<file path="src/rtl/sba_arbiter_if.sv">
// sba_arbiter_if
//   One SBA simple-bus link: request fields flow from master to slave,
//   response fields flow back.
//   stb    request strobe, held until ack
//   we     byte write enables (0 = read)
//   addr   byte address
//   dat_w  write data
//   dat_r  read data
//   ack    transfer done
//   err    timeout termination; qualifies ack
// modport master : the requester side of a link. err is not part of this
//                  view because the downstream slave has no error return.
// modport slave  : the responder side of a link.
interface sba_arbiter_if;
  logic        stb;
  logic [3:0]  we;
  logic [31:0] addr;
  logic [31:0] dat_w;
  logic [31:0] dat_r;
  logic        ack;
  logic        err;

  modport master (output stb, we, addr, dat_w, input dat_r, ack);
  modport slave  (input stb, we, addr, dat_w, output dat_r, ack, err);
endinterface

</file>
<file path="src/rtl/sba_arbiter.sv">
// sba_arbiter
//   Two-master to one-slave round-robin arbiter for the SBA simple bus.
//   A grant is held until the slave acks; a per-transaction watchdog
//   terminates hung accesses with an error ack.
// Ports:
//   i_clk       system clock
//   i_rst       asynchronous active-high reset
//   m0          master 0 (CPU) link, slave view
//   m1          master 1 (boot loader / DMA) link, slave view
//   s           link towards the address decoder / slave mux, master view
//   o_timeout   one-cycle pulse on every watchdog termination
//   o_err_addr  address of the most recent timed-out access (sticky)
//
// state    | meaning
// ---------+--------------------------------------------------------
// ST_IDLE  | bus free; arbitrate on sampled stb, slave ack ignored
// ST_BUSY0 | master 0 owns the slave until ack or timeout
// ST_BUSY1 | master 1 owns the slave until ack or timeout
module sba_arbiter #(
  parameter int unsigned TIMEOUT_CYCLES = 255,
  parameter logic [31:0] ERR_DATA       = 32'h0000_0000
) (
  input  logic          i_clk,
  input  logic          i_rst,
  sba_arbiter_if.slave  m0,
  sba_arbiter_if.slave  m1,
  sba_arbiter_if.master s,
  output logic          o_timeout,
  output logic [31:0]   o_err_addr
);

  localparam int unsigned        CNT_W    = $clog2(TIMEOUT_CYCLES + 1);
  localparam logic [CNT_W-1:0]   CNT_LAST = CNT_W'(TIMEOUT_CYCLES - 1);
  localparam logic [CNT_W-1:0]   CNT_MAX  = '1;
  localparam logic [CNT_W-1:0]   CNT_ONE  = CNT_W'(1);

  localparam logic [1:0] ST_IDLE  = 2'd0;
  localparam logic [1:0] ST_BUSY0 = 2'd1;
  localparam logic [1:0] ST_BUSY1 = 2'd2;

  logic [1:0]       state;
  logic [1:0]       state_nxt;
  logic             last_grant;
  logic [CNT_W-1:0] cnt;
  logic             busy;
  logic             sel1;
  logic             tc;
  logic             done;

  assign busy = (state == ST_BUSY0) || (state == ST_BUSY1);
  assign sel1 = (state == ST_BUSY1);

  // A real ack on the last allowed cycle wins over the watchdog.
  assign tc   = busy && (cnt == CNT_LAST) && !s.ack;
  assign done = busy && (s.ack || tc);

  assign o_timeout = tc;

  // Request path: forward the owner's fields, quiet bus otherwise.
  always_comb begin
    s.stb   = busy;
    s.we    = '0;
    s.addr  = '0;
    s.dat_w = '0;
    if (busy) begin
      if (sel1) begin
        s.we    = m1.we;
        s.addr  = m1.addr;
        s.dat_w = m1.dat_w;
      end else begin
        s.we    = m0.we;
        s.addr  = m0.addr;
        s.dat_w = m0.dat_w;
      end
    end
  end

  // Response path: only the owner ever sees ack/err/data. Gating on state
  // (not on s.ack alone) keeps a stale ack in IDLE away from both masters.
  always_comb begin
    m0.ack   = 1'b0;
    m0.err   = 1'b0;
    m0.dat_r = '0;
    m1.ack   = 1'b0;
    m1.err   = 1'b0;
    m1.dat_r = '0;
    if (state == ST_BUSY0) begin
      m0.ack   = s.ack || tc;
      m0.err   = tc;
      m0.dat_r = tc ? ERR_DATA : s.dat_r;
    end else if (state == ST_BUSY1) begin
      m1.ack   = s.ack || tc;
      m1.err   = tc;
      m1.dat_r = tc ? ERR_DATA : s.dat_r;
    end
  end

  always_comb begin
    state_nxt = state;
    case (state)
      ST_IDLE: begin
        if (m0.stb && m1.stb) begin
          state_nxt = last_grant ? ST_BUSY0 : ST_BUSY1;
        end else if (m0.stb) begin
          state_nxt = ST_BUSY0;
        end else if (m1.stb) begin
          state_nxt = ST_BUSY1;
        end
      end
      ST_BUSY0, ST_BUSY1: begin
        if (done) begin
          state_nxt = ST_IDLE;
        end
      end
      default: state_nxt = ST_IDLE;
    endcase
  end

  always_ff @(posedge i_clk or posedge i_rst) begin
    if (i_rst) begin
      state      <= ST_IDLE;
      last_grant <= 1'b1;
      cnt        <= '0;
      o_err_addr <= '0;
    end else begin
      state <= state_nxt;
      if (state == ST_IDLE) begin
        // Clearing every IDLE cycle means each grant starts from zero.
        cnt <= '0;
        if (state_nxt == ST_BUSY0) begin
          last_grant <= 1'b0;
        end else if (state_nxt == ST_BUSY1) begin
          last_grant <= 1'b1;
        end
      end else if (!s.ack && (cnt != CNT_MAX)) begin
        cnt <= cnt + CNT_ONE;
      end
      if (tc) begin
        o_err_addr <= s.addr;
      end
    end
  end

endmodule

</file>
<file path="src/flat_wrapper.sv">
// flat-port wrapper written by rule: the top's interface ports become plain ports
module sba_arbiter_flat 
#(
  parameter int unsigned TIMEOUT_CYCLES = 255,
  parameter logic [31:0] ERR_DATA       = 32'h0000_0000
)
  (i_clk, i_rst, o_timeout, o_err_addr, m0_stb, m0_we, m0_addr, m0_dat_w, m0_dat_r, m0_ack, m0_err, m1_stb, m1_we, m1_addr, m1_dat_w, m1_dat_r, m1_ack, m1_err, s_stb, s_we, s_addr, s_dat_w, s_dat_r, s_ack);
  sba_arbiter_if m0_i ();
  sba_arbiter_if m1_i ();
  sba_arbiter_if s_i ();
  input  logic i_clk;
  input  logic i_rst;
  output logic o_timeout;
  output logic [31:0] o_err_addr;
  input wire logic [$bits(m0_i.stb)-1:0] m0_stb;
  input wire logic [$bits(m0_i.we)-1:0] m0_we;
  input wire logic [$bits(m0_i.addr)-1:0] m0_addr;
  input wire logic [$bits(m0_i.dat_w)-1:0] m0_dat_w;
  output wire logic [$bits(m0_i.dat_r)-1:0] m0_dat_r;
  output wire logic [$bits(m0_i.ack)-1:0] m0_ack;
  output wire logic [$bits(m0_i.err)-1:0] m0_err;
  input wire logic [$bits(m1_i.stb)-1:0] m1_stb;
  input wire logic [$bits(m1_i.we)-1:0] m1_we;
  input wire logic [$bits(m1_i.addr)-1:0] m1_addr;
  input wire logic [$bits(m1_i.dat_w)-1:0] m1_dat_w;
  output wire logic [$bits(m1_i.dat_r)-1:0] m1_dat_r;
  output wire logic [$bits(m1_i.ack)-1:0] m1_ack;
  output wire logic [$bits(m1_i.err)-1:0] m1_err;
  output wire logic [$bits(s_i.stb)-1:0] s_stb;
  output wire logic [$bits(s_i.we)-1:0] s_we;
  output wire logic [$bits(s_i.addr)-1:0] s_addr;
  output wire logic [$bits(s_i.dat_w)-1:0] s_dat_w;
  input wire logic [$bits(s_i.dat_r)-1:0] s_dat_r;
  input wire logic [$bits(s_i.ack)-1:0] s_ack;
  assign m0_i.stb = m0_stb;
  assign m0_i.we = m0_we;
  assign m0_i.addr = m0_addr;
  assign m0_i.dat_w = m0_dat_w;
  assign m0_dat_r = m0_i.dat_r;
  assign m0_ack = m0_i.ack;
  assign m0_err = m0_i.err;
  assign m1_i.stb = m1_stb;
  assign m1_i.we = m1_we;
  assign m1_i.addr = m1_addr;
  assign m1_i.dat_w = m1_dat_w;
  assign m1_dat_r = m1_i.dat_r;
  assign m1_ack = m1_i.ack;
  assign m1_err = m1_i.err;
  assign s_stb = s_i.stb;
  assign s_we = s_i.we;
  assign s_addr = s_i.addr;
  assign s_dat_w = s_i.dat_w;
  assign s_i.dat_r = s_dat_r;
  assign s_i.ack = s_ack;
  sba_arbiter #(.TIMEOUT_CYCLES(TIMEOUT_CYCLES), .ERR_DATA(ERR_DATA)) u_core (.i_clk(i_clk), .i_rst(i_rst), .m0(m0_i), .m1(m1_i), .s(s_i), .o_timeout(o_timeout), .o_err_addr(o_err_addr));
endmodule
</file>
<file path="config.mk">
export PLATFORM = asap7
export DESIGN_NAME = sba_arbiter_flat
export DESIGN_NICKNAME = d
export VERILOG_FILES = /design/src/rtl/sba_arbiter_if.sv /design/src/rtl/sba_arbiter.sv /design/src/flat_wrapper.sv
export SDC_FILE = /design/constraint.sdc
export NUM_CORES = 1
export LEC_CHECK = 0
export BUFFER_PORTS_ARGS = -buffer_cell BUFx3_ASAP7_75t_R
export CAP_MARGIN = 0
export CORE_MARGIN = 1.5
export CORE_UTILIZATION = 40
export CORNER = TC
export CTS_CLUSTER_DIAMETER = 15
export DETAILED_ROUTE_END_ITERATION = 16
export PLACE_DENSITY_LB_ADDON = 0.15
export SYNTH_ARGS = -nofsm -noshare
export SYNTH_HDL_FRONTEND = slang
export SYNTH_SLANG_ARGS = --single-unit
</file>
<file path="constraint.sdc">
# times in ps, capacitances in fF
create_clock -name i_clk -period 343 [get_ports i_clk]
set_input_delay 68.6 -clock i_clk [delete_from_list [all_inputs] [get_ports i_clk]]
set_output_delay 68.6 -clock i_clk [all_outputs]
set_load 1 [all_outputs]
</file>
Word-level counts from Yosys, hierarchy flattened

Cells that the tools add are included.

Eq/ne operators: 6
Reductions and logical operators: 13
Mux-type cells: 26
$add $sub $neg: 1

Operators with widths:

| cell                | number |
|---|---|
| $mux 32             | 8 |
| $mux 8              | 2 |
| $mux 2              | 5 |
| $add 8x1->8 const B | 1 |
| $eq 8x8->1 const B  | 1 |
| $mux 1              | 8 |
| $mux 4              | 2 |
| $ne 8x8->1 const B  | 1 |
| $logic_and 1x1->1   | 5 |
| $eq 2x1->1 const B  | 2 |
| $eq 2x2->1 const B  | 2 |
| $pmux 2 s2          | 1 |
| $reduce_bool 2->1   | 2 |
| $logic_not 2->1     | 1 |
| $logic_or 1x1->1    | 2 |
| $reduce_and 2->1    | 1 |
| $reduce_or 2->1     | 1 |
| $logic_not 1->1     | 1 |

Register bits after elaboration: 43
Input bits: 173

Longest topological paths before layout

Gate-level depths: netlist of run 1.

Depth in word-level cells: 11
Mapped depth: 7
Mapped depth without buffers: 4

Worst setup path after synthesis of run 1

OpenSTA, ideal clock, no wires.

Path type: register to output
Start: register u_core.cnt[7]
End: output m1_dat_r[23]
Setup slack: 15.4 ps
Arrival: 259.0 ps
Stages on the path, launching flop included: 8
Required time: 274.4 ps
Cell sequence: DFFASRHQNx1 > BUFx6f > OR5x1 > OR5x1 > BUFx6f > BUFx12f > BUFx6f > AND3x1

Longest elaborated chain between the ends: 6

RTL lines:

| element                        | RTL line           | text |
|---|---|---|
| from (decl)                    | sba_arbiter.sv:44  | `logic [CNT_W-1:0] cnt;` |
| from (signal assigned)         | sba_arbiter.sv:136 | `cnt <= cnt + CNT_ONE;` |
| $eq 8x8->1                     | sba_arbiter.sv:54  | `assign tc = busy && (cnt == CNT_LAST) && !s.ack;` |
| $logic_and 1x1->1 (2 in a row) | sba_arbiter.sv:54  |  |
| $mux 32                        | sba_arbiter.sv:94  | `m1.dat_r = tc ? ERR_DATA : s.dat_r;` |
| $mux 32                        | sba_arbiter.sv:91  | `end else if (state == ST_BUSY1) begin` |
| $mux 32                        | sba_arbiter.sv:87  | `if (state == ST_BUSY0) begin` |
| to (decl)                      | flat_wrapper.sv:26 | `output wire logic [$bits(m1_i.dat_r)-1:0] m1_dat_r;` |

Every way passes these cells.

Worst setup path after layout of run 1

Start: register u_core.cnt[7]
End: output m1_dat_r[27]

The elaborated chain is that of the path after synthesis.

==> flow_summary.yaml, run 1 <==
outcome:
  status: "finished with violations"
  violations: "negative setup slack"
layout:
  insertedDiodeCount: 0
  nNetsFinal: 970
  final_cell_count_no_fill: 878
  final_layout_size_suffix_gt1_share_pct: 68.7
  areaGrowthSynthToFinish_pct: 87.1
power:
  power.leakage_nw: 94.7
  total_power_mw: 1.20
  power_per_cell_area_nw_per_um2: 13400
  peakVddDrop_mv: 7.43
timing:
  slew_headroom_pct: 69.3
  setup_viol: 105
  fin_crit_sh_pct: 116
  tns_ps: -3540
  whs_ps: 23.8
  worstMarginPinSlew_ps: 98.1
  hold_viol_final: 0
  worst_slack_ps: -53.5
  finalClockSkew_ps: 3.42
  grt_setup_unrepaired: "yes"
  fmax_ghz: 2.52
  slew_violations: 0
  period_needed_ps: 397
cts:
  cts_buffers: 5
  path_clk_slew_ps: 27
  h-tree-depth: 2
  clock_path_buffers: 2
  clkLatencyLatePin_ps: 57
  cts_hold_buf: 0
  cts_sinks: 43
  cts_tree: "built"
  cts_root_buf: "BUFx4"
synthesis:
  ys_top_cells_by_count: "AO22x1 (68), AND3x1 (66), DFFASRHQNx1 (43)"
  synth_most_common_cell: "AO22x1"
  synth.distinct_cells: 26
  netlist.area_leader.share_pct: 34.0
  syn_area_per_cell_um2: 0.130
  syn_inst: 369
  ys.flop_type: "DFFASRHQNx1"
  ys_async_sr_fraction_pct: 100
  syn_area_um2: 47.9
  ys_top_cells_by_area: "DFFASRHQNx1 (34%), AO22x1 (19%), AND3x1 (12%)"
  synth.yosys.seq_area_share_pct: 34.0
  ys_seq_elements: 43
  yosysWarnings: 1
  synth_top_area_cell: "DFFASRHQNx1"
routing:
  drc_errors: 0
  drt_first_pass_iters: 4
  wl_per_cell_um: 2.64
  m3_length_mm: 1.00
  drt_iter0_drc: 115
  m4_wirelength_um: 436
  ant_nets: 0
  num_vias: 5961
  vias_per_cell: 6.79
  drt-m2-wl_um: 659
  wirelength_mm: 2.32
global_route:
  grt_max_degree: 46
  overflow: 0
  grt_pass1_wl_mm: 3.18
  grt_usage_pct: 13.1
  grt_pass1_vias: 5399
place:
  portBuffers: 342
  dp_slack_ps: -3.45
  place_inst: 810
  hpwl_mm: 1.71
  gp_congestion: 0.617
setup_path:
  crit_path_end_kind: "output pin"
  worst_ep_required_time_ps: 274
  critPathArrivalTime_ps: 328
  cp-start-kind: "flop"
  critical_path_class: "reg -> out"
  cp_max_fo: 8
flow_run:
  max-cap-violations: 0
floorplanning:
  rows: 40
  die_w_um: 13.9
  start_util_pct: 40.6
  fp.dieArea_um2: 194
  core_area_um2: 118
  fp.dieH_um: 13.9
  ios: 343
hold_path:
  hp-class: "in -> async"
## path summary, 6_finish.rpt
path                                                       start  slack [ps]  cells after the start                           endpoint
worst max-delay path                   u_core.cnt[7]$_DFFE_PP0P_         -54                      6                       m1_dat_r[27]
worst min-delay path                                       i_rst          24                      2   u_core.o_err_addr[1]$_DFFE_PP0P_
worst max register to register         u_core.cnt[7]$_DFFE_PP0P_         -13                      8          u_core.state[1]$_DFF_PP0_
worst min register to register  u_core.o_err_addr[2]$_DFFE_PP0P_          69                      2   u_core.o_err_addr[2]$_DFFE_PP0P_
max in group asynchronous                                  i_rst         224                      3  u_core.o_err_addr[16]$_DFFE_PP0P_
min in group i_clk                                        m0_stb          38                      2          u_core.state[0]$_DFF_PP0_
## per-stage QoR
step	area, um2	util, %
finish	89.6	76.0
detailed placement	79.6	67.6
floorplan	49.7	-
global route	89.6	76.0
CTS	85.5	72.6
global placement	79.6	67.6
## flip-flops by register name, indices dropped and copies added (netlist names)
name	flops
u_core.cnt	8
u_core.o_err_addr	32
u_core.last_grant	1
u_core.state	2
## what timing repair did
action,4_1_cts,5_1_grt
pin swaps,25,70
gates resized for setup,66,77
setup buffers,13,31
gates cloned,15,7
endpoints found under the hold margin,0,0
setup endpoints to repair,137,135
## cell usage in the layout (no fill, tap or decap)
cell,instances
BUFx3,386
AND3x1,66
AO22x2,65
DFFASRHQNx1,43
TIEHIx1,43
INVx1,39
NAND2x1,37
OA21x2,35
BUFx6f,20
BUFx12f,9
BUFx4,7
OR2x2,4
OAI21x1,4
AND2x2,4
NOR2x1,3
OA211x2,3
AOI21x1,3
AO22x1,3
INVx3,3
NOR2x2,2
OR5x1,2
XNOR2x2,2
OR3x1,2
NOR3x1,2
AO33x2,2
INVx4,1
AND2x4,1
AND5x1,1
OR5x2,1
AO32x1,1
OR4x1,1
INVx2,1
BUFx2,1
BUFx16f,1
## area by class of cell
cell class	instances	area (um2)
Timing Repair Buffer	418	39.6
Fill cell	601	28.2
Multi-Input combinational cell	244	26.8
Sequential cell	43	16.3
Tap cell	80	2.33
Inverter	42	1.92
Tie cell	43	1.88
Clock buffer	6	0.583
Clock inverter	2	0.146
## per-layer routing
layer	share of wire [%]	vias up	GRT usage [%]
M1	-	2116	-
M2	28	2996	24.4
M3	43	648	24.2
M4	19	201	9.70
M5	9.6	0	6.97
M6	0	0	0
M7	0	-	0
## critical path, stage by stage, from the launching register on
cell	delay [ps]
DFFASRHQNx1	64
OR5x1	51
OR5x2	63
BUFx6f	28
BUFx6f	24
AND3x1	18
BUFx3	18
## cells by family after synthesis
family | after synthesis | synth area share (%)
AO/OA/AOI/OAI | 116 | 29.4
XOR/XNOR | 2 | 0.670
buffers and inverters | 82 | 12.4
flip-flops | 43 | 34.0
other | 1 | 0.0914
AND/OR/NAND/NOR | 125 | 23.4
## where the power goes
group	leakage [nW]	switching (mW)	internal (mW)
combinational	86.5	0.392	0.582
clock	0.819	0.0493	0.0317
sequential	7.43	0.0125	0.132
total	94.7	0.454	0.746
(Power assumes the default switching activity.)
==> run 2, diff against run 1 <==
SKIP_LAST_GASP = 1   (was default)
==> flow_summary.yaml, run 2 (same netlist as run 1, synthesis figures left out) <==
cts:
  cts_sinks: 43
  cts_hold_buf: 0
  h-tree-depth: 2
  cts_tree: "built"
  path_clk_slew_ps: 25
  cts_buffers: 5
  clock_path_buffers: 2
  clkLatencyLatePin_ps: 57
  cts_root_buf: "BUFx4"
setup_path:
  critPathSlowestCell: "OR5x2"
  r2r_end: "u_core.state[1]$_DFF_PP0_"
  reg2regPathDepth: 8
  r2r_setup_slack_ps: -16
  crit_path_end_kind: "output pin"
  critPathArrivalTime_ps: 333
  crit_start: "u_core.cnt[7]$_DFFE_PP0P_"
  r2r-start: "u_core.cnt[7]$_DFFE_PP0P_"
  cp_max_fo: 8
  max_stage_delay_ps: 65
  worst-path-stages: 6
  critPathCapture: "m1_dat_r[22]"
  worst_ep_required_time_ps: 274
  cp-start-kind: "flop"
  critical_path_class: "reg -> out"
  path_buf_inv: 3
  critical_path.cell_chain: "OR5x1 > OR5x2 > BUFx6f > BUFx6f > AND3x1 > BUFx3"
  path_delay_family: "simple AND/OR/NAND/NOR gates"
  crit_path_frequent_cell: "BUFx6f"
routing:
  drc_errors: 0
  num_vias: 6091
  wl_per_cell_um: 2.72
  drt_iter0_drc: 144
  ant_nets: 0
  drt_first_pass_iters: 3
  vias_per_cell: 6.84
  wirelength_mm: 2.42
layout:
  nNetsFinal: 982
  reg_top3: "u_core.o_err_addr (32), u_core.cnt (8), u_core.state (2)"
  utilization_pct: 77.9
  mostFrequentLayoutCell: "BUFx3"
  multi_input_area_um2: 27.1
  insertedDiodeCount: 0
  largest_reg_flops: 32
  final_layout_size_suffix_gt1_share_pct: 68.0
  mostFrequentLayoutCells: "BUFx3 (385), AND3x1 (66), AO22x2 (55)"
  top_register: "u_core.o_err_addr"
  fillers: 582
  areaGrowthSynthToFinish_pct: 91.7
  final_cell_count_no_fill: 890
  regArea_um2: 16.3
floorplanning:
  rows: 40
  ios: 343
  start_util_pct: 40.6
  core_area_um2: 118
  die_w_um: 13.9
  fp.dieH_um: 13.9
  fp.dieArea_um2: 194
place:
  dp_slack_ps: -3.45
  hpwl_mm: 1.71
  place_inst: 810
  portBuffers: 342
  gp_congestion: 0.617
timing:
  slew_violations: 0
  finalClockSkew_ps: 3.48
  fmax_ghz: 2.49
  hold_viol_final: 0
  worst_slack_ps: -59.1
  fin_crit_sh_pct: 117
  setup_viol: 143
  grt_setup_unrepaired: "yes"
  period_needed_ps: 402
  slew_headroom_pct: 69.1
  worstMarginPinSlew_ps: 98.9
power:
  peakVddDrop_mv: 7.69
  power_per_cell_area_nw_per_um2: 13900
  power.leakage_nw: 98.2
global_route:
  grt_pass1_wl_mm: 3.18
  grt_usage_pct: 13.2
  overflow: 0
  grt_pass1_vias: 5397
  grt_max_degree: 46
outcome:
  status: "finished with violations"
  violations: "negative setup slack"
hold_path:
  hp-class: "in -> async"
flow_run:
  max-cap-violations: 0
## run 2: cell count changes in the layout (fill, tap and decap cells not counted), moves of 2 or more
cell / previous run / this run
AND2x6: 0 / 2
BUFx6f: 20 / 24
AO22x1: 3 / 13
BUFx12f: 9 / 13
BUFx4: 7 / 10
AO22x2: 65 / 55
## run 2: timing repair
item,in CTS,in global routing
pin swaps,19,62
cloned,15,16
gates resized for setup,61,91
setup endpoints to repair,137,136
setup buffers,13,34
## run 2: worst min-delay path by stage
stage | from | cells after the start | endpoint | slack, ps
3_5_place_dp | u_core.o_err_addr[2]$_DFFE_PP0P_ | 2 | u_core.o_err_addr[2]$_DFFE_PP0P_ | 70
2_1_floorplan | u_core.cnt[4]$_DFFE_PP0P_ | 1 | u_core.cnt[4]$_DFFE_PP0P_ | 68
5_1_grt | i_rst | 2 | u_core.o_err_addr[1]$_DFFE_PP0P_ | 26
6_report | i_rst | 2 | u_core.o_err_addr[1]$_DFFE_PP0P_ | 26
4_1_cts | i_rst | 2 | u_core.o_err_addr[1]$_DFFE_PP0P_ | 26
3_3_place_gp | u_core.o_err_addr[1]$_DFFE_PP0P_ | 2 | u_core.o_err_addr[1]$_DFFE_PP0P_ | 70
## run 2: area by class of cell
class / count / area share, %
clock buffers: 6 / 0.636
multi-input cells: 245 / 29.5
inverters: 42 / 2.10
well taps: 80 / 2.54
flip-flops and latches: 43 / 17.8
tie cells: 43 / 2.05
repair buffers: 429 / 45.3
clock inverters: 2 / 0.159
## run 2: power breakdown
part	leakage (nW)	total, mW	internal, mW	switching (mW)
clock network	0.819	0.0806	0.0317	0.0488
logic	90.0	1.05	0.638	0.414
registers	7.43	0.145	0.132	0.0129
total	98.2	1.28	0.802	0.476
## run 2: metal layers
layer / vias to the layer above / GRT usage (%) / routed length [um]
M2: 3067 / 24.5 / 692
M6: 0 / 0 / 0
M4: 209 / 9.70 / 446
M3: 672 / 24.0 / 1040
M5: 2 / 7.18 / 238
M7: - / 0 / 0
M1: 2141 / - / -
## run 2: stage by stage
stage               hold slack (ps)  total power, mW  TNS, ps  cell area (um2)
floorplan                      67.9            0.507        0             49.7
global placement               70.1            0.867    -8.64             79.6
detailed placement             70.5            0.873    -5.69             79.6
CTS                            25.7             1.07    -3349             85.5
global route                   25.8             1.32    -5034             91.8
finish                         25.6             1.28    -4393             91.8
